==> src/rtl/i2c_txn_sequencer.sv <==
// i2c_txn_sequencer: autonomous bus master that drives i2c_master_top.
// Each single-byte register request becomes a prescaler/control init (once
// after reset), then TXR/CR writes, SR polling and RXR readback. Exactly one
// response is returned per request.
// Optional build macro I2C_SEQ_TIMEOUT_EN bounds every SR wait to POLL_MAX
// polls. Without it, polling is unbounded.
`timescale 1ns/1ps
module i2c_txn_sequencer #(
  parameter int unsigned DWIDTH   = 32'd8,
  parameter int unsigned AWIDTH   = 32'd3,
  parameter logic [7:0]  PRESCALE = 8'h07,
  parameter logic [15:0] POLL_MAX = 16'd4095
) (
  input  logic              Clk,
  input  logic              Rst,
  input  logic              ReqValid,
  output logic              ReqReady,
  input  logic              ReqRead,
  input  logic [6:0]        ReqSlvAddr,
  input  logic [7:0]        ReqMemAddr,
  input  logic [7:0]        ReqWrData,
  output logic              RspValid,
  output logic [7:0]        RspData,
  output logic              RspErr,
  output logic              Busy,
  output logic [AWIDTH-1:0] Addr,
  output logic [DWIDTH-1:0] Dout,
  input  logic [DWIDTH-1:0] Din,
  output logic              Wr
);

  // i2c_master_top register map (TXR/RXR and CR/SR share addresses)
  localparam logic [AWIDTH-1:0] ADR_PRER = AWIDTH'(32'd0);
  localparam logic [AWIDTH-1:0] ADR_CTR  = AWIDTH'(32'd2);
  localparam logic [AWIDTH-1:0] ADR_TXR  = AWIDTH'(32'd3);
  localparam logic [AWIDTH-1:0] ADR_RXR  = AWIDTH'(32'd3);
  localparam logic [AWIDTH-1:0] ADR_CR   = AWIDTH'(32'd4);
  localparam logic [AWIDTH-1:0] ADR_SR   = AWIDTH'(32'd4);

  localparam logic [7:0] CR_STA  = 8'h80;
  localparam logic [7:0] CR_STO  = 8'h40;
  localparam logic [7:0] CR_RD   = 8'h20;
  localparam logic [7:0] CR_WR   = 8'h10;
  localparam logic [7:0] CR_NACK = 8'h08;
  localparam logic [7:0] CTR_EN  = 8'h80;

  // Reject configurations the datapath cannot support
  if (DWIDTH != 32'd8 || POLL_MAX == 16'd0) begin : g_param_check
    $error("i2c_txn_sequencer: DWIDTH must be 8 and POLL_MAX nonzero");
  end

  typedef enum logic [3:0] {
    S_IDLE      = 4'd0,
    S_INIT_PRER = 4'd1,
    S_INIT_CTR  = 4'd2,
    S_STEP_TXR  = 4'd3,
    S_STEP_CR   = 4'd4,
    S_POLL_ADDR = 4'd5,
    S_POLL_CHK  = 4'd6,
    S_RX_ADDR   = 4'd7,
    S_RX_CAPT   = 4'd8,
    S_ABORT_CR  = 4'd9,
    S_DONE      = 4'd10
  } state_t;

  state_t            state_q, state_d;
  logic              init_done_q, init_done_d;
  logic              read_q, read_d;
  logic [6:0]        slv_q, slv_d;
  logic [7:0]        mem_q, mem_d;
  logic [7:0]        wdata_q, wdata_d;
  logic [1:0]        step_q, step_d;
  logic              abort_q, abort_d;   // waiting for bus release after STOP
  logic              err_q, err_d;
  logic [7:0]        rx_q, rx_d;
  logic [AWIDTH-1:0] addr_q, addr_d;
  logic [DWIDTH-1:0] dout_q, dout_d;
  logic              wr_q, wr_d;
  logic              rsp_valid_q, rsp_valid_d;
  logic [7:0]        rsp_data_q, rsp_data_d;
  logic              rsp_err_q, rsp_err_d;
  logic              busy_q, busy_d;

`ifdef I2C_SEQ_TIMEOUT_EN
  logic [15:0]       poll_cnt_q, poll_cnt_d;
`endif

  logic sr_tip_s, sr_busy_s, sr_al_s, sr_rxack_s;
  logic final_step_s, ack_checked_s, repoll_s;

  // TXR payload for a programme step
  function automatic logic [7:0] txr_byte(input logic rd, input logic [1:0] step,
                                          input logic [6:0] slv, input logic [7:0] mem,
                                          input logic [7:0] wd);
    logic [7:0] b;
    case (step)
      2'd0:    b = {slv, 1'b0};
      2'd1:    b = mem;
      2'd2:    b = rd ? {slv, 1'b1} : wd;
      default: b = 8'h00;
    endcase
    return b;
  endfunction

  // CR command for a programme step
  function automatic logic [7:0] cr_byte(input logic rd, input logic [1:0] step);
    logic [7:0] b;
    case (step)
      2'd0:    b = CR_STA | CR_WR;
      2'd1:    b = CR_WR;
      2'd2:    b = rd ? (CR_STA | CR_WR) : (CR_STO | CR_WR);
      2'd3:    b = CR_RD | CR_STO | CR_NACK;
      default: b = 8'h00;
    endcase
    return b;
  endfunction

  assign sr_tip_s      = Din[1];
  assign sr_al_s       = Din[5];
  assign sr_busy_s     = Din[6];
  assign sr_rxack_s    = Din[7];
  // The last read step NACKs its own byte, so RxACK is meaningless there
  assign ack_checked_s = !(read_q && step_q == 2'd3);
  assign final_step_s  = read_q ? (step_q == 2'd3) : (step_q == 2'd2);

  // Next-state logic: sequencing, request latch, SR evaluation
  always_comb begin
    state_d     = state_q;
    init_done_d = init_done_q;
    read_d      = read_q;
    slv_d       = slv_q;
    mem_d       = mem_q;
    wdata_d     = wdata_q;
    step_d      = step_q;
    abort_d     = abort_q;
    err_d       = err_q;
    rx_d        = rx_q;
    repoll_s    = 1'b0;
`ifdef I2C_SEQ_TIMEOUT_EN
    poll_cnt_d  = poll_cnt_q;
`endif
    case (state_q)
      S_IDLE: begin
        if (ReqValid) begin
          read_d  = ReqRead;
          slv_d   = ReqSlvAddr;
          mem_d   = ReqMemAddr;
          wdata_d = ReqWrData;
          step_d  = 2'd0;
          abort_d = 1'b0;
          err_d   = 1'b0;
          rx_d    = 8'h00;
          state_d = init_done_q ? S_STEP_TXR : S_INIT_PRER;
        end else begin
          state_d = S_IDLE;
        end
      end
      S_INIT_PRER: state_d = S_INIT_CTR;
      S_INIT_CTR: begin
        init_done_d = 1'b1;
        state_d     = S_STEP_TXR;
      end
      S_STEP_TXR: state_d = S_STEP_CR;
      S_STEP_CR: begin
`ifdef I2C_SEQ_TIMEOUT_EN
        poll_cnt_d = 16'd0;
`endif
        state_d = S_POLL_ADDR;
      end
      S_POLL_ADDR: state_d = S_POLL_CHK;
      S_POLL_CHK: begin
        if (abort_q) begin
          if (!sr_tip_s && !sr_busy_s) begin
            state_d = S_DONE;
          end else begin
            repoll_s = 1'b1;
          end
        end else if (sr_al_s) begin
          err_d   = 1'b1;
          state_d = sr_busy_s ? S_ABORT_CR : S_DONE;
        end else if (sr_tip_s) begin
          repoll_s = 1'b1;
        end else if (ack_checked_s && sr_rxack_s) begin
          err_d   = 1'b1;
          state_d = S_ABORT_CR;
        end else if (final_step_s) begin
          if (sr_busy_s) begin
            repoll_s = 1'b1;
          end else begin
            state_d = read_q ? S_RX_ADDR : S_DONE;
          end
        end else begin
          step_d  = step_q + 2'd1;
          // Read step 3 only issues a command, there is nothing to transmit
          state_d = (read_q && step_q == 2'd2) ? S_STEP_CR : S_STEP_TXR;
        end
      end
      S_RX_ADDR: state_d = S_RX_CAPT;
      S_RX_CAPT: begin
        rx_d    = Din;
        state_d = S_DONE;
      end
      S_ABORT_CR: begin
        abort_d = 1'b1;
`ifdef I2C_SEQ_TIMEOUT_EN
        poll_cnt_d = 16'd0;
`endif
        state_d = S_POLL_ADDR;
      end
      S_DONE:  state_d = S_IDLE;
      default: state_d = S_IDLE;
    endcase

    if (repoll_s) begin
`ifdef I2C_SEQ_TIMEOUT_EN
      if (poll_cnt_q >= POLL_MAX - 16'd1) begin
        err_d   = 1'b1;
        state_d = abort_q ? S_DONE : S_ABORT_CR;
      end else begin
        poll_cnt_d = poll_cnt_q + 16'd1;
        state_d    = S_POLL_ADDR;
      end
`else
      state_d = S_POLL_ADDR;
`endif
    end else begin
      state_d = state_d;
    end
  end

  // Output decode from the next state so bus and response outputs are registered
  always_comb begin
    addr_d      = addr_q;
    dout_d      = dout_q;
    wr_d        = 1'b0;
    rsp_valid_d = 1'b0;
    rsp_data_d  = rsp_data_q;
    rsp_err_d   = rsp_err_q;
    busy_d      = (state_d != S_IDLE);
    case (state_d)
      S_INIT_PRER: begin
        addr_d = ADR_PRER;
        dout_d = DWIDTH'(PRESCALE);
        wr_d   = 1'b1;
      end
      S_INIT_CTR: begin
        addr_d = ADR_CTR;
        dout_d = DWIDTH'(CTR_EN);
        wr_d   = 1'b1;
      end
      S_STEP_TXR: begin
        addr_d = ADR_TXR;
        dout_d = DWIDTH'(txr_byte(read_d, step_d, slv_d, mem_d, wdata_d));
        wr_d   = 1'b1;
      end
      S_STEP_CR: begin
        addr_d = ADR_CR;
        dout_d = DWIDTH'(cr_byte(read_d, step_d));
        wr_d   = 1'b1;
      end
      S_ABORT_CR: begin
        addr_d = ADR_CR;
        dout_d = DWIDTH'(CR_STO);
        wr_d   = 1'b1;
      end
      S_POLL_ADDR: addr_d = ADR_SR;
      S_RX_ADDR:   addr_d = ADR_RXR;
      S_DONE: begin
        rsp_valid_d = 1'b1;
        rsp_data_d  = rx_d;
        rsp_err_d   = err_d;
      end
      default: addr_d = addr_q;
    endcase
  end

  // State, latched request and registered outputs; Rst wins even mid-transaction
  always_ff @(posedge Clk) begin
    if (Rst) begin
      state_q     <= S_IDLE;
      init_done_q <= 1'b0;
      read_q      <= 1'b0;
      slv_q       <= 7'h00;
      mem_q       <= 8'h00;
      wdata_q     <= 8'h00;
      step_q      <= 2'd0;
      abort_q     <= 1'b0;
      err_q       <= 1'b0;
      rx_q        <= 8'h00;
      addr_q      <= '0;
      dout_q      <= '0;
      wr_q        <= 1'b0;
      rsp_valid_q <= 1'b0;
      rsp_data_q  <= 8'h00;
      rsp_err_q   <= 1'b0;
      busy_q      <= 1'b0;
`ifdef I2C_SEQ_TIMEOUT_EN
      poll_cnt_q  <= 16'd0;
`endif
    end else begin
      state_q     <= state_d;
      init_done_q <= init_done_d;
      read_q      <= read_d;
      slv_q       <= slv_d;
      mem_q       <= mem_d;
      wdata_q     <= wdata_d;
      step_q      <= step_d;
      abort_q     <= abort_d;
      err_q       <= err_d;
      rx_q        <= rx_d;
      addr_q      <= addr_d;
      dout_q      <= dout_d;
      wr_q        <= wr_d;
      rsp_valid_q <= rsp_valid_d;
      rsp_data_q  <= rsp_data_d;
      rsp_err_q   <= rsp_err_d;
      busy_q      <= busy_d;
`ifdef I2C_SEQ_TIMEOUT_EN
      poll_cnt_q  <= poll_cnt_d;
`endif
    end
  end

  assign ReqReady = (state_q == S_IDLE);
  assign RspValid = rsp_valid_q;
  assign RspData  = rsp_data_q;
  assign RspErr   = rsp_err_q;
  assign Busy     = busy_q;
  assign Addr     = addr_q;
  assign Dout     = dout_q;
  assign Wr       = wr_q;

endmodule

==> config.mk <==
export PLATFORM = asap7
export DESIGN_NAME = i2c_txn_sequencer
export DESIGN_NICKNAME = d
export VERILOG_FILES = /design/src/rtl/i2c_txn_sequencer.sv
export SDC_FILE = /design/constraint.sdc
export NUM_CORES = 1
export LEC_CHECK = 0
export ABC_AREA = 1
export BUFFER_PORTS_ARGS = -buffer_cell BUFx2_ASAP7_75t_R
export CAP_MARGIN = 25
export CELL_PAD_IN_SITES_DETAIL_PLACEMENT = 1
export CELL_PAD_IN_SITES_GLOBAL_PLACEMENT = 2
export CORE_ASPECT_RATIO = 0.7
export CORE_MARGIN = 2
export CORE_UTILIZATION = 38
export CORNER = TC
export DETAILED_ROUTE_END_ITERATION = 10
export PLACE_DENSITY_LB_ADDON = 0.15
export SLEW_MARGIN = 20
export SYNTH_ARGS = -nofsm -noshare
export SYNTH_HDL_FRONTEND = slang
export SYNTH_SLANG_ARGS = --single-unit
==> constraint.sdc <==
# times in ps, capacitances in fF
create_clock -name Clk -period 780 [get_ports Clk]
set_input_delay 39 -clock Clk [delete_from_list [all_inputs] [get_ports Clk]]
set_output_delay 39 -clock Clk [all_outputs]
set_load 2 [all_outputs]
# Yosys cells after proc, flatten, opt, wreduce, memory -nomap -nowiden
# Index checks and enable logic that the tools add are counted.
[totals] output_inout_bits=24 inputBits=35 ff_bits=64 elab_cells=115
[op_classes] reduce_logical=18 n_mux=56 n_eq_ne=23 add_sub_neg=1
[op_table] op="2-to-1 mux 8 bit" n=7
[op_table] op="one-hot mux 8 bit (5 select lines)" n=1
[op_table] op="2-to-1 mux 4 bit" n=9
[op_table] op="one-hot mux 4 bit (9 select lines)" n=1
[op_table] op="one-hot mux 8 bit (4 select lines)" n=1
[op_table] op="equality test 4 x 3 -> 1 bit (second input constant)" n=7
[op_table] op="one-hot mux 8 bit (3 select lines)" n=1
[op_table] op="2-to-1 mux 1 bit" n=19
[op_table] op="2-to-1 mux 2 bit" n=9
[op_table] op="equality test 4 x 2 -> 1 bit (second input constant)" n=4
[op_table] op="equality test 4 bit (second input constant)" n=4
[op_table] op="one-hot mux 8 bit (2 select lines)" n=1
[op_table] op="2-to-1 mux 7 bit" n=2
[op_table] op="one-hot mux 3 bit (4 select lines)" n=1
[op_table] op="equality test 2 bit (second input constant)" n=4
[op_table] op="equality test 4 x 1 -> 1 bit (second input constant)" n=2
[op_table] op="nonzero test 4 bit" n=2
[op_table] op="nonzero test 5 bit" n=1
[op_table] op="OR reduction 5 bit" n=1
[op_table] op="logical AND 1 bit" n=4
[op_table] op="logical NOT 4 bit" n=1
[op_table] op="one-hot mux 1 bit (2 select lines)" n=2
[op_table] op="one-hot mux 2 bit (2 select lines)" n=1
[op_table] op="OR reduction 2 bit" n=2
[op_table] op="9 further kinds" n=11

# Longest topological paths before layout
# Gate-level depths: netlist of the first run.
[logic_depth] depth_word=13 mapped_depth=15 mapped_depth_nobuf=14

# Worst setup path after synthesis of the first run
# OpenSTA, ideal clock, no wires.
[synth_path] path_type="register to register" startpoint="reg state_q[3]" endpoint="reg dout_q[0] (netlist: Dout[0])" required_time_ps=759.7 path_buffers=2 slack_ps=423.1 synth_period_minus_slack_ps=356.9 stages_incl_launch_ff=14 setup_time_ps=20.3 arrival_time_ps=336.6 cell_sequence="DFFHQNx1 INVx2 NOR2x2 AND3x1 BUFx6f INVx3 AOI21x1 AOI21x1 BUFx6f NOR3x2 NOR3x2 NAND2x2 NOR2x1 NOR2x2"
[synth_between] elab_chain_len=10 word_cells_on_any_way=39 cone_classes="eq/ne: 17; mux: 18; reduce/logical: 4"
[synth_lines] element="from (decl)" line="66" source="state_t state_q, state_d;"
[synth_lines] element="from (signal assigned)" line="301" source="state_q <= state_d;"
[synth_lines] element="2-to-1 mux 4 bit" line="187" source="if (sr_busy_s) begin"
[synth_lines] element="2-to-1 mux 4 bit" line="186" source="end else if (final_step_s) begin"
[synth_lines] element="2-to-1 mux 4 bit" line="183" source="end else if (ack_checked_s && sr_rxack_s) begin"
[synth_lines] element="2-to-1 mux 4 bit" line="181" source="end else if (sr_tip_s) begin"
[synth_lines] element="2-to-1 mux 4 bit" line="178" source="end else if (sr_al_s) begin"
[synth_lines] element="2-to-1 mux 4 bit" line="172" source="if (abort_q) begin"
[synth_lines] element="one-hot mux 4 bit (9 select lines)" line="142" source="case (state_q)"
[synth_lines] element="2-to-1 mux 4 bit" line="214" source="if (repoll_s) begin"
[synth_lines] element="equality test 4 bit (tied with other cells)" line="240" source="case (state_d)"
[synth_lines] element="one-hot mux 8 bit (5 select lines) or nonzero test 5 bit (tied branches)"
[synth_lines] element="to (signal assigned)" line="312" source="dout_q <= dout_d;"
[synth_lines] element="to (decl)" line="77" source="logic [DWIDTH-1:0] dout_q, dout_d;"
# Parallel ways exist; a longest one is shown, timed or not.
# A chain may end at the register's enable or synchronous reset.

# Worst setup path in the final report of the first run
[layout_path] startpoint="reg state_q[2]" endpoint="reg dout_q[3] (netlist: Dout[3])"
# Same word-level chain as after synthesis.

==> impl_table.tex, run 1 <==
\begin{tabular}{lr}
\hline
Metric & Value \\
\hline
\multicolumn{2}{l}{\textbf{Status}} \\
\quad Result of the run & finished clean \\
\multicolumn{2}{l}{\textbf{Clocking}} \\
\quad Clock tree from TritonCTS & done \\
\quad Max Buffers Root-to-Sink & 2 \\
\quad \# resized after CTS & 0 \\
\quad Deepest level of the CTS H-tree & 3 \\
\quad Postcts setup bufs & 0 \\
\quad Cell chosen for the clock root & BUFx4\_ASAP7\_75t\_R \\
\quad Hold-fix buffers at CTS & 0 \\
\quad Clock input transition at the sequential cells of the worst setup and hold paths & 23 ps \\
\quad Clock latency reported for the late side of the worst-skew pair & 64 ps \\
\quad Number of buffers inserted during clock tree synthesis & 9 \\
\quad TritonCTS Sinks & 64 \\
\multicolumn{2}{l}{\textbf{Worst setup path}} \\
\quad Kind of end point of the critical path & flop \\
\quad Capturing point of the worst reg2reg path & Dout[3]\$\_SDFFE\_PP0P\_ \\
\quad Largest fanout on the critical path & 52 \\
\quad Flop2flop setup slack & 303 ps \\
\quad WP data arrival & 525 ps \\
\quad Worst R2R Start & state\_q[2]\$\_SDFF\_PP0\_ \\
\quad Category of the critical setup timing path & reg2reg \\
\quad Crit path required time & 828 ps \\
\quad Number of cells traversed by the worst register-to-register path & 12 \\
\quad Kind of start point of the critical path & flop \\
\multicolumn{2}{l}{\textbf{Global route}} \\
\quad All-Layer GR Usage & 5.86\% \\
\quad Final global-route overflow total & 0 \\
\quad Pin count of the biggest net entering global routing & 53 \\
\quad Vias in the first global route & 3,796 \\
\quad Wire length of the first global-routing pass & 2010 um \\
\multicolumn{2}{l}{\textbf{STA}} \\
\quad Final Max Tran Viols & 0 \\
\quad Setup tns final & 0 ps \\
\quad Final setup slack of the worst path & 303 ps \\
\quad Max-slew headroom & 42.7\% \\
\quad Final period utilization & 61.1\% \\
\quad Total count of hold-check failures in the final report & 0 \\
\quad Setup Viol. Count Final & 0 \\
\quad Final period demand of the worst path & 477 ps \\
\quad RSZ-0062 raised after global routing & no \\
\quad Fin Clk Skew & 4.13 ps \\
\quad Worst-margin pin slew & 183 ps \\
\quad Upper clock frequency limit & 2100 MHz \\
\multicolumn{2}{l}{\textbf{Hold path}} \\
\quad Class of the tightest hold or removal check & in2reg \\
\quad Startpoint of the most critical hold path & ReqWrData[5] \\
\quad Endpoint, Worst Hold & wdata\_q[5]\$\_SDFF\_PP0\_ \\
\quad Number of cells on the worst hold path & 4 \\
\multicolumn{2}{l}{\textbf{Routing}} \\
\quad Number of nets with antenna violations after detailed routing & 0 \\
\quad Detailed Route Iter0 Violations & 99 \\
\quad DR vias & 3,934 \\
\quad Wire length reported by the detailed router & 1250 um \\
\quad Wire per inst & 2.06 um \\
\quad DRC errors left & 0 \\
\quad DR vias/cell & 6.50 \\
\quad First-pass DRT Iterations & 2 \\
\multicolumn{2}{l}{\textbf{Final layout}} \\
\quad Antenna cell count & 0 \\
\quad Area Growth Syn to Fin & 10.7\% \\
\quad Final std cells w/o fill & 605 \\
\quad Share of final-layout standard cells stronger than drive strength 1 & 31.1\% \\
\quad \# nets final & 561 \\
\quad Fill cells & 988 \\
\multicolumn{2}{l}{\textbf{Run}} \\
\quad Max Cap Violations & 0 \\
\multicolumn{2}{l}{\textbf{Die}} \\
\quad Number of placement rows & 37 \\
\quad Initial Util & 39.3\% \\
\quad Core region area & 146 um\^{}2 \\
\quad Horizontal die dimension & 18.7 um \\
\quad Height of the die & 14.3 um \\
\quad Total die area & 267 um\^{}2 \\
\quad Count of boundary I/O pins & 59 \\
\multicolumn{2}{l}{\textbf{Synthesis}} \\
\quad Area share of the largest cell type after synthesis & 32.5\% \\
\quad Count of synthesis-stage warnings from yosys & 1 \\
\quad Number of storage elements in the synthesis netlist & 64 \\
\quad Top flip-flop cell by instance count after synthesis & DFFHQNx1\_ASAP7\_75t\_R \\
\quad Post-Syn Instances & 481 \\
\quad Average cell area after synthesis & 0.119 um\^{}2 \\
\quad Synth area leaders & DFFHQNx1\_ASAP7\_75t\_R, NOR2x1\_ASAP7\_75t\_R, AOI21x1\_ASAP7\_75t\_R, INVx1\_ASAP7\_75t\_R, AND2x2\_ASAP7\_75t\_R \\
\quad Async set or reset register ratio after synthesis & 0\% \\
\quad Post-synthesis net count & 516 \\
\quad Number of library cell types mapped by synthesis & 29 \\
\quad Area of the mapped netlist & 57.4 um\^{}2 \\
\quad Library cell occupying the most area in the post-synthesis netlist & DFFHQNx1\_ASAP7\_75t\_R \\
\quad Portion of the post-synthesis area used by sequential elements & 32.5\% \\
\multicolumn{2}{l}{\textbf{Power}} \\
\quad Power, Total & 0.286 mW \\
\quad Static Leak & 55.6 nW \\
\quad Power per cell area & 4500 nW/um\^{}2 \\
\quad VDD IR-drop max & 1080 uV \\
\multicolumn{2}{l}{\textbf{Placement}} \\
\quad Input/output buffers & 58 \\
\quad Pre-CTS setup slack & 298 ps \\
\quad Number of cells in the design after placement & 589 \\
\quad Dpl hpwl & 978 um \\
\quad RePlAce Congestion & 0.552 \\
\hline
\end{tabular}
worst max-delay path by stage:
| stage | slack (ps) | from | endpoint |
|---|---|---|---|
| 4_1_cts | 296 | state_q[2]$_SDFF_PP0_ | Dout[3]$_SDFFE_PP0P_ |
| 2_1_floorplan | 423 | state_q[3]$_SDFF_PP0_ | Dout[0]$_SDFFE_PP0P_ |
| 5_1_grt | 286 | state_q[0]$_SDFF_PP0_ | Dout[3]$_SDFFE_PP0P_ |
| 6_report | 303 | state_q[2]$_SDFF_PP0_ | Dout[3]$_SDFFE_PP0P_ |
| 3_3_place_gp | 308 | state_q[0]$_SDFF_PP0_ | Dout[1]$_SDFFE_PP0P_ |
| 3_5_place_dp | 298 | state_q[2]$_SDFF_PP0_ | Dout[1]$_SDFFE_PP0P_ |
metal layers:
metal | track usage [%] | up-vias | wire length, um | share of wire [%]
M1 | - | 1612 | - | -
M7 | 0 | - | 0 | 0
M5 | 1.88 | 0 | 44 | 3.5
M4 | 2.29 | 47 | 88 | 7.0
M2 | 15.3 | 2117 | 623 | 50
M6 | 0 | 0 | 0 | 0
M3 | 9.44 | 158 | 493 | 39
final cells by class:
type	instances	area, um^2	area share [%]
clock buffer	13	1.88	2.96
multi-input combinational	317	32.8	51.5
tap	74	2.16	3.39
clock inverter	3	0.321	0.504
sequential	64	18.7	29.3
timing repair buffer	60	4.40	6.92
inverter	74	3.40	5.34
cell usage after synthesis (3+ instances only):
| cell | instances |
|---|---|
| OA21x2_ASAP7_75t_R | 20 |
| AND3x1_ASAP7_75t_R | 11 |
| OA211x2_ASAP7_75t_R | 10 |
| BUFx3_ASAP7_75t_R | 9 |
| AO21x1_ASAP7_75t_R | 29 |
| INVx2_ASAP7_75t_R | 3 |
| NAND2x2_ASAP7_75t_R | 7 |
| AO22x1_ASAP7_75t_R | 8 |
| AOI21x1_ASAP7_75t_R | 28 |
| BUFx2_ASAP7_75t_R | 9 |
| INVx1_ASAP7_75t_R | 68 |
| OAI21x1_ASAP7_75t_R | 21 |
| NOR2x2_ASAP7_75t_R | 8 |
| BUFx6f_ASAP7_75t_R | 8 |
| NAND3x1_ASAP7_75t_R | 11 |
| DFFHQNx1_ASAP7_75t_R | 64 |
| OR3x1_ASAP7_75t_R | 6 |
| NAND2x1_ASAP7_75t_R | 31 |
| NOR2x1_ASAP7_75t_R | 83 |
| AND2x2_ASAP7_75t_R | 32 |
state kept, by name, summed over array words and instances (netlist names):
name	count
state_q	4
slv_q	7
abort_q	1
RspErr	1
RspValid	1
err_q	1
Dout	8
Wr	1
wdata_q	8
init_done_q	1
Busy	1
RspData	8
mem_q	8
Addr	3
read_q	1
rx_q	8
step_q	2
stage by stage:
stage	util (%)	cell area, um^2	hold WS [ps]
finish	43.5	63.6	11.1
global route	43.5	63.6	7.88
CTS	43.5	63.6	9.44
detailed placement	42.0	61.4	66.6
global placement	42.0	61.4	65.9
floorplan	-	57.4	38.1
logic make-up (layout without fill, tap and decap cells):
logic type             count (synthesis)  in the layout  synth area share, %
AO/OA/AOI/OAI                        121            121                 23.1
buffers and inverters                100            150                 10.5
AND/OR/NAND/NOR                      196            196                 34.0
flip-flops                            64             64                 32.5
placed cells by master, fill, tap and decap left out, types with 10 or more instances in the layout:
master and count:
AND2x2_ASAP7_75t_R 32, AND3x1_ASAP7_75t_R 11, AO21x1_ASAP7_75t_R 29, AOI21x1_ASAP7_75t_R 28
BUFx2_ASAP7_75t_R 58, DFFHQNx1_ASAP7_75t_R 64, INVx1_ASAP7_75t_R 68, NAND2x1_ASAP7_75t_R 31
NAND3x1_ASAP7_75t_R 11, NOR2x1_ASAP7_75t_R 83, OA211x2_ASAP7_75t_R 10, OA21x2_ASAP7_75t_R 20
OAI21x1_ASAP7_75t_R 21
where the power goes:
| group | switching, mW | leakage [nW] | internal, mW |
|---|---|---|---|
| logic | 0.0508 | 38.4 | 0.0320 |
| registers | 0.00424 | 14.3 | 0.110 |
| clock network | 0.0402 | 2.95 | 0.0489 |
worst max-delay path, cell delays in order, from the launching register on:
cell                  delay (ps)
DFFHQNx1_ASAP7_75t_R          77
AND2x2_ASAP7_75t_R            40
AND2x4_ASAP7_75t_R            24
NAND2x2_ASAP7_75t_R            9
BUFx3_ASAP7_75t_R             65
AND3x1_ASAP7_75t_R            49
NOR2x1_ASAP7_75t_R            57
NOR2x2_ASAP7_75t_R            42
INVx2_ASAP7_75t_R             16
OR3x1_ASAP7_75t_R             31
AOI21x1_ASAP7_75t_R           15
NOR2x1_ASAP7_75t_R            15
AOI21x1_ASAP7_75t_R           12
No activity file was read; power rests on OpenSTA's default activity.
==> inputs of run 2 (changes only) <==
--- a/config.mk
+++ b/config.mk
@@ -12,7 +12,7 @@
 export CELL_PAD_IN_SITES_GLOBAL_PLACEMENT = 2
 export CORE_ASPECT_RATIO = 0.7
 export CORE_MARGIN = 2
-export CORE_UTILIZATION = 38
+export CORE_UTILIZATION = 34
 export CORNER = TC
 export DETAILED_ROUTE_END_ITERATION = 10
 export PLACE_DENSITY_LB_ADDON = 0.15
==> constraint.sdc (replaced) <==
# times in ps, capacitances in fF
create_clock -name Clk -period 395 [get_ports Clk]
set_input_delay 19.75 -clock Clk [delete_from_list [all_inputs] [get_ports Clk]]
set_output_delay 19.75 -clock Clk [all_outputs]
set_load 2 [all_outputs]
==> impl_table.tex, run 2 (synthesized netlist as in run 1, its figures left out) <==
\begin{tabular}{lr}
\hline
Metric & Value \\
\hline
\multicolumn{2}{l}{\textbf{STA}} \\
\quad Final period demand of the worst path & 378 ps (-98.4 ps) \\
\quad Max-slew headroom & 54.4\% (+12 points) \\
\quad RSZ-0062 raised after global routing & no \\
\quad Setup Viol. Count Final & 0 (unchanged) \\
\quad Upper clock frequency limit & 2640 MHz (+26\%) \\
\quad Final period utilization & 95.8\% (+35 points) \\
\quad Fin Clk Skew & 4.22 ps (+0.0830 ps) \\
\quad Setup tns final & 0 ps (unchanged) \\
\quad Total count of hold-check failures in the final report & 0 (unchanged) \\
\quad Worst-margin pin slew & 146 ps (-37.4 ps) \\
\quad Smallest hold slack & 6.68 ps (-4.46 ps) \\
\quad Final Max Tran Viols & 0 (unchanged) \\
\quad Final setup slack of the worst path & 16.7 ps (-287 ps) \\
\multicolumn{2}{l}{\textbf{Routing}} \\
\quad DR vias & 4,121 (+4.8\%) \\
\quad Wire length reported by the detailed router & 1280 um (+2.8\%) \\
\quad First-pass DRT Iterations & 3 (+1) \\
\quad DR vias/cell & 6.30 (-3.1\%) \\
\quad Wire per inst & 1.96 um (-4.9\%) \\
\quad Number of nets with antenna violations after detailed routing & 0 (unchanged) \\
\quad DRC errors left & 0 (unchanged) \\
\quad Detailed Route Iter0 Violations & 96 (-3.0\%) \\
\multicolumn{2}{l}{\textbf{Placement}} \\
\quad Pre-CTS setup slack & 11.8 ps (-286 ps) \\
\quad Input/output buffers & 58 (unchanged) \\
\quad Dpl hpwl & 1020 um (+3.8\%) \\
\quad RePlAce Congestion & 0.550 (-0.25\%) \\
\quad Number of cells in the design after placement & 610 (+3.6\%) \\
\quad Area after DPL & 63.1 um\^{}2 (+2.8\%) \\
\multicolumn{2}{l}{\textbf{Power}} \\
\quad Switching power total & 0.190 mW (+99\%) \\
\quad VDD IR-drop max & 2550 uV (+140\%) \\
\quad Combinational share of power & 31.0\% (+2.1 points) \\
\quad Power, Total & 0.572 mW (+100\%) \\
\quad Clock power share & 29.9\% (-1.2 points) \\
\quad Static Leak & 61.0 nW (+9.7\%) \\
\quad Net switching share of the total power & 33.2\% (-0.11 points) \\
\quad Fraction of power consumed by sequential logic & 39.1\% (-0.8 points) \\
\quad Power per cell area & 8470 nW/um\^{}2 (+88\%) \\
\quad Internal power contribution & 0.382 mW (+100\%) \\
\multicolumn{2}{l}{\textbf{Global route}} \\
\quad Final global-route overflow total & 0 (unchanged) \\
\quad Pin count of the biggest net entering global routing & 47 (-11\%) \\
\quad Vias in the first global route & 3,886 (+2.4\%) \\
\quad All-Layer GR Usage & 5.44\% (-0.42 points) \\
\quad Wire length of the first global-routing pass & 2030 um (+1.2\%) \\
\multicolumn{2}{l}{\textbf{Worst setup path}} \\
\quad Kind of start point of the critical path & flop \\
\quad Largest fanout on the critical path & 8 (-85\%) \\
\quad Critical path launch point & state\_q[3]\$\_SDFF\_PP0\_ \\
\quad Number of cells traversed by the worst register-to-register path & 13 (+1) \\
\quad Kind of end point of the critical path & flop \\
\quad Category of the critical setup timing path & reg2reg \\
\quad Worst R2R Start & state\_q[3]\$\_SDFF\_PP0\_ \\
\quad Crit path required time & 454 ps (-374 ps) \\
\quad WP data arrival & 437 ps (-88 ps) \\
\multicolumn{2}{l}{\textbf{Clocking}} \\
\quad Max Buffers Root-to-Sink & 2 (unchanged) \\
\quad Postcts setup bufs & 0 (unchanged) \\
\quad Clock latency reported for the late side of the worst-skew pair & 64 ps (about the same) \\
\quad Deepest level of the CTS H-tree & 3 (unchanged) \\
\quad Number of buffers inserted during clock tree synthesis & 9 (unchanged) \\
\quad Clock tree from TritonCTS & done \\
\quad Cell chosen for the clock root & BUFx4\_ASAP7\_75t\_R \\
\quad TritonCTS Sinks & 64 (unchanged) \\
\quad Clock input transition at the sequential cells of the worst setup and hold paths & 23 ps (about the same) \\
\multicolumn{2}{l}{\textbf{Die}} \\
\quad Total die area & 291 um\^{}2 (+8.8\%) \\
\quad Number of placement rows & 39 (+5.4\%) \\
\quad Initial Util & 35.3\% (-4.0 points) \\
\quad Height of the die & 14.9 um (+4.1\%) \\
\quad Count of boundary I/O pins & 59 (unchanged) \\
\quad Horizontal die dimension & 19.5 um (+4.5\%) \\
\quad Core region area & 163 um\^{}2 (+11\%) \\
\multicolumn{2}{l}{\textbf{Final layout}} \\
\quad Share of the core filled with cells in the final layout & 41.5\% (-2.0 points) \\
\quad Antenna cell count & 0 (unchanged) \\
\quad Commonest non-fill, non-tap cells in the layout & BUFx2\_ASAP7\_75t\_R, NOR2x1\_ASAP7\_75t\_R, INVx1\_ASAP7\_75t\_R \\
\quad Area Growth Syn to Fin & 17.6\% \\
\quad Final std cells w/o fill & 654 (+8.1\%) \\
\quad Leading cell type in the layout, fill and taps excluded & BUFx2\_ASAP7\_75t\_R \\
\quad Share of final-layout standard cells stronger than drive strength 1 & 37.2\% (+6.1 points) \\
\quad \# nets final & 606 (+8.0\%) \\
\quad Fill cells & 1,095 (+11\%) \\
\quad Area of all placed cells without fillers & 67.5 um\^{}2 (+6.2\%) \\
\multicolumn{2}{l}{\textbf{Hold path}} \\
\quad Number of cells on the worst hold path & 3 (-1) \\
\quad Class of the tightest hold or removal check & in2reg \\
\quad Startpoint of the most critical hold path & Din[5] \\
\multicolumn{2}{l}{\textbf{Run}} \\
\quad Max Cap Violations & 0 (unchanged) \\
\multicolumn{2}{l}{\textbf{Status}} \\
\quad Result of the run & finished clean \\
\hline
\end{tabular}
-- run 2: worst paths after layout --
| path | to | slack (ps) |
|---|---|---|
| worst max-delay path | Dout[1]$_SDFFE_PP0P_ | 17 |
| worst min-delay path | rx_q[5]$_SDFF_PP0_ | 7 |
| worst max register to register | Dout[1]$_SDFFE_PP0P_ | 17 |
| worst min register to register | init_done_q$_SDFFE_PP0P_ | 66 |
-- run 2: cell type report --
type	count	area, um^2	area share, %
Sequential cell	64	18.7	27.7
Clock buffer	12	1.76	2.61
Inverter	74	3.40	5.03
Multi-Input combinational cell	317	32.8	48.6
Clock inverter	4	0.365	0.540
Timing Repair Buffer	105	8.19	12.1
Tap cell	78	2.27	3.37
-- run 2: critical path: stages, from the launching register on --
cell and delay [ps]:
DFFHQNx1_ASAP7_75t_R 71, INVx2_ASAP7_75t_R 20, NOR2x2_ASAP7_75t_R 18, AND3x1_ASAP7_75t_R 36, BUFx3_ASAP7_75t_R 34, OAI21x1_ASAP7_75t_R 16, NOR2x1_ASAP7_75t_R 18, NOR2x2_ASAP7_75t_R 22
BUFx3_ASAP7_75t_R 34, OAI21x1_ASAP7_75t_R 24, OA21x2_ASAP7_75t_R 29, AOI21x1_ASAP7_75t_R 11, OAI21x1_ASAP7_75t_R 20, NOR2x2_ASAP7_75t_R 15
-- run 2: power groups by stage --
| stage | sequential, mW | combinational, mW | clock (mW) |
|---|---|---|---|
| after detailed placement | 0.232 | 0.173 | 0 |
| after floorplan | 0.230 | 0.145 | 0 |
| final | 0.224 | 0.177 | 0.171 |
| after global routing | 0.225 | 0.189 | 0.181 |
| after global placement | 0.232 | 0.172 | 0 |
| after CTS | 0.224 | 0.178 | 0.175 |
-- run 2: repair_timing --
action | CTS | global route
resized for setup | 0 | 8
endpoints found under the setup margin | 0 | 12
hold buffers | 28 | 0
hold endpoints to repair | 28 | 0
-- run 2: metal layers --
metal	up-vias	wire length (um)	GRT usage [%]
M2	2244	659	14.5
M4	42	84	2.26
M5	0	39	1.50
M6	0	0	0
M1	1702	-	-
M3	133	501	8.47
M7	-	0	0
==> inputs of run 3 (changes only) <==
--- a/config.mk
+++ b/config.mk
@@ -12,7 +12,7 @@
 export CELL_PAD_IN_SITES_GLOBAL_PLACEMENT = 2
 export CORE_ASPECT_RATIO = 0.7
 export CORE_MARGIN = 2
-export CORE_UTILIZATION = 34
+export CORE_UTILIZATION = 37
 export CORNER = TC
 export DETAILED_ROUTE_END_ITERATION = 10
 export PLACE_DENSITY_LB_ADDON = 0.15
==> constraint.sdc (replaced) <==
# times in ps, capacitances in fF
create_clock -name Clk -period 390 [get_ports Clk]
set_input_delay 19.5 -clock Clk [delete_from_list [all_inputs] [get_ports Clk]]
set_output_delay 19.5 -clock Clk [all_outputs]
set_load 2 [all_outputs]
==> impl_table.tex, run 3 (synthesized netlist as in run 1, its figures left out) <==
\begin{tabular}{lr}
\hline
Metric & Value \\
\hline
\multicolumn{2}{l}{\textbf{Status}} \\
\quad Result of the run & finished clean \\
\multicolumn{2}{l}{\textbf{Clocking}} \\
\quad Clock input transition at the sequential cells of the worst setup and hold paths & 25 ps (+2 ps) \\
\quad Number of buffers inserted during clock tree synthesis & 9 (unchanged) \\
\quad Clock latency reported for the late side of the worst-skew pair & 65 ps (+2 ps) \\
\quad Max Buffers Root-to-Sink & 2 (unchanged) \\
\quad TritonCTS Sinks & 64 (unchanged) \\
\quad Cell chosen for the clock root & BUFx4\_ASAP7\_75t\_R \\
\quad Clock tree from TritonCTS & done \\
\quad Deepest level of the CTS H-tree & 3 (unchanged) \\
\multicolumn{2}{l}{\textbf{Run}} \\
\quad Max Cap Violations & 0 (unchanged) \\
\multicolumn{2}{l}{\textbf{Worst setup path}} \\
\quad Largest fanout on the critical path & 7 (-1) \\
\quad Worst stage delay on the critical path & 81 ps (+10 ps) \\
\quad Cell-by-cell listing of the critical path & INVx1 -> NAND2x1 -> NAND2x1 -> OAI21x1 -> AOI21x1 -> OAI21x1 -> NAND2x2 -> NOR2x1 -> OR3x1 -> BUFx3 -> NAND3x1 -> AOI21x1 \\
\quad Crit path required time & 448 ps (-6 ps) \\
\quad Category of the critical setup timing path & reg2reg \\
\quad WP data arrival & 433 ps (-4 ps) \\
\quad Kind of end point of the critical path & flop \\
\quad Kind of start point of the critical path & flop \\
\quad Critical path's slowest cell & DFFHQNx2\_ASAP7\_75t\_R \\
\multicolumn{2}{l}{\textbf{Routing}} \\
\quad DRC errors left & 0 (unchanged) \\
\quad Wire per inst & 1.95 um (-0.62\%) \\
\quad Detailed Route Iter0 Violations & 65 (-32\%) \\
\quad Number of nets with antenna violations after detailed routing & 0 (unchanged) \\
\quad DR vias/cell & 6.30 (about the same) \\
\quad First-pass DRT Iterations & 3 (unchanged) \\
\quad Wire length reported by the detailed router & 1280 um (-0.47\%) \\
\quad DR vias & 4,126 (+0.12\%) \\
\multicolumn{2}{l}{\textbf{STA}} \\
\quad Upper clock frequency limit & 2670 MHz (+0.95\%) \\
\quad Final period demand of the worst path & 375 ps (-3.56 ps) \\
\quad Final Max Tran Viols & 0 (unchanged) \\
\quad Worst-margin pin slew & 129 ps (-16.7 ps) \\
\quad Fin Clk Skew & 4.51 ps (+0.292 ps) \\
\quad RSZ-0062 raised after global routing & yes \\
\quad Max-slew headroom & 59.6\% (+5.2 points) \\
\quad Setup Viol. Count Final & 0 (unchanged) \\
\quad Final period utilization & 96.1\% (+0.31 points) \\
\quad Total count of hold-check failures in the final report & 0 (unchanged) \\
\multicolumn{2}{l}{\textbf{Power}} \\
\quad VDD IR-drop max & 2590 uV (+1.3\%) \\
\quad Power per cell area & 8450 nW/um\^{}2 (-0.30\%) \\
\quad Static Leak & 60.9 nW (-0.18\%) \\
\multicolumn{2}{l}{\textbf{Placement}} \\
\quad Area after DPL & 63.2 um\^{}2 (+0.14\%) \\
\quad Input/output buffers & 58 (unchanged) \\
\quad Number of cells in the design after placement & 609 (-0.16\%) \\
\quad RePlAce Congestion & 0.553 (+0.58\%) \\
\quad Dpl hpwl & 1020 um (+0.63\%) \\
\multicolumn{2}{l}{\textbf{Global route}} \\
\quad Vias in the first global route & 3,842 (-1.1\%) \\
\quad Pin count of the biggest net entering global routing & 30 (-36\%) \\
\quad Wire length of the first global-routing pass & 2020 um (-0.49\%) \\
\quad All-Layer GR Usage & 5.76\% (+0.32 points) \\
\quad Final global-route overflow total & 0 (unchanged) \\
\multicolumn{2}{l}{\textbf{Final layout}} \\
\quad Commonest non-fill, non-tap cells in the layout & BUFx2\_ASAP7\_75t\_R, NOR2x1\_ASAP7\_75t\_R, INVx1\_ASAP7\_75t\_R \\
\quad Leading cell type in the layout, fill and taps excluded & BUFx2\_ASAP7\_75t\_R \\
\quad Share of final-layout standard cells stronger than drive strength 1 & 37.0\% (-0.19 points) \\
\quad Final std cells w/o fill & 655 (+0.15\%) \\
\quad Area Growth Syn to Fin & 17.8\% \\
\quad \# nets final & 609 (+0.50\%) \\
\quad Area of all placed cells without fillers & 67.7 um\^{}2 (+0.22\%) \\
\quad Antenna cell count & 0 (unchanged) \\
\multicolumn{2}{l}{\textbf{Hold path}} \\
\quad Class of the tightest hold or removal check & in2reg \\
\multicolumn{2}{l}{\textbf{Die}} \\
\quad Height of the die & 14.4 um (-3.0\%) \\
\quad Number of placement rows & 38 (-2.6\%) \\
\quad Count of boundary I/O pins & 59 (unchanged) \\
\quad Initial Util & 37.8\% (+2.5 points) \\
\quad Core region area & 152 um\^{}2 (-6.7\%) \\
\quad Total die area & 272 um\^{}2 (-6.2\%) \\
\quad Horizontal die dimension & 18.9 um (-3.3\%) \\
\hline
\end{tabular}
## run 3: power breakdown
part | switching, mW | total, mW | internal, mW
clock network | 0.0869 | 0.163 | 0.0762
registers | 0.00712 | 0.227 | 0.220
logic | 0.106 | 0.182 | 0.0758
total | 0.200 | 0.572 | 0.372
## run 3: repair_timing
item	CTS	global route
hold buffers	28	0
resized for setup	0	2
endpoints found under the setup margin	0	17
hold endpoints to repair	28	0
setup buffers	0	2
## run 3: worst max-delay path, delay by kind of cell (launching register included)
kind	cells	cell delay, ps
AND/OR/NAND/NOR	6	154
flip-flops	1	81
buffers and inverters	2	68
AO/OA/AOI/OAI	4	61
## run 3: path summary, 6_finish.rpt
check / startpoint / end / slack (ps) / cells after the start
worst min-delay path: Din[5] / rx_q[5]$_SDFF_PP0_ / 2 / 3
worst max register to register: state_q[0]$_SDFF_PP0_ / Dout[5]$_SDFFE_PP0P_ / 15 / 12
worst min register to register: slv_q[0]$_SDFF_PP0_ / slv_q[0]$_SDFF_PP0_ / 65 / 2
worst max-delay path: state_q[0]$_SDFF_PP0_ / Dout[5]$_SDFFE_PP0P_ / 15 / 12
## run 3: cell type report
cell class | count | area (um^2)
Clock inverter | 6 | 0.802
Multi-Input combinational cell | 317 | 32.8
Inverter | 74 | 3.40
Tap cell | 76 | 2.22
Timing Repair Buffer | 108 | 8.46
Clock buffer | 10 | 1.36
Sequential cell | 64 | 18.7
Fill cell | 1045 | 84.1
## run 3: layer usage
metal | track usage, % | vias up | wire (um) | part of all wire, %
M1 | - | 1708 | - | -
M7 | 0 | - | 0 | 0
M6 | 0 | 0 | 0 | 0
M5 | 1.69 | 0 | 42 | 3.3
M3 | 8.89 | 160 | 482 | 38
M4 | 2.66 | 38 | 89 | 7.0
M2 | 15.2 | 2220 | 663 | 52
## run 3: per-stage QoR
stage / util (%) / power [mW] / worst slack (ps) / TNS [ps] / hold WS, ps
final: 44.6 / 0.572 / 15.2 / 0 / 1.84
after global routing: 44.6 / 0.594 / -1.34 / -1.34 / 0.205
after CTS: 44.4 / 0.573 / 10.0 / 0 / 1.75
after detailed placement: 41.6 / 0.411 / 13.0 / 0 / 61.6
after global placement: 41.6 / 0.410 / 15.8 / 0 / 62.3
after floorplan: - / 0.380 / 33.1 / 0 / 18.6
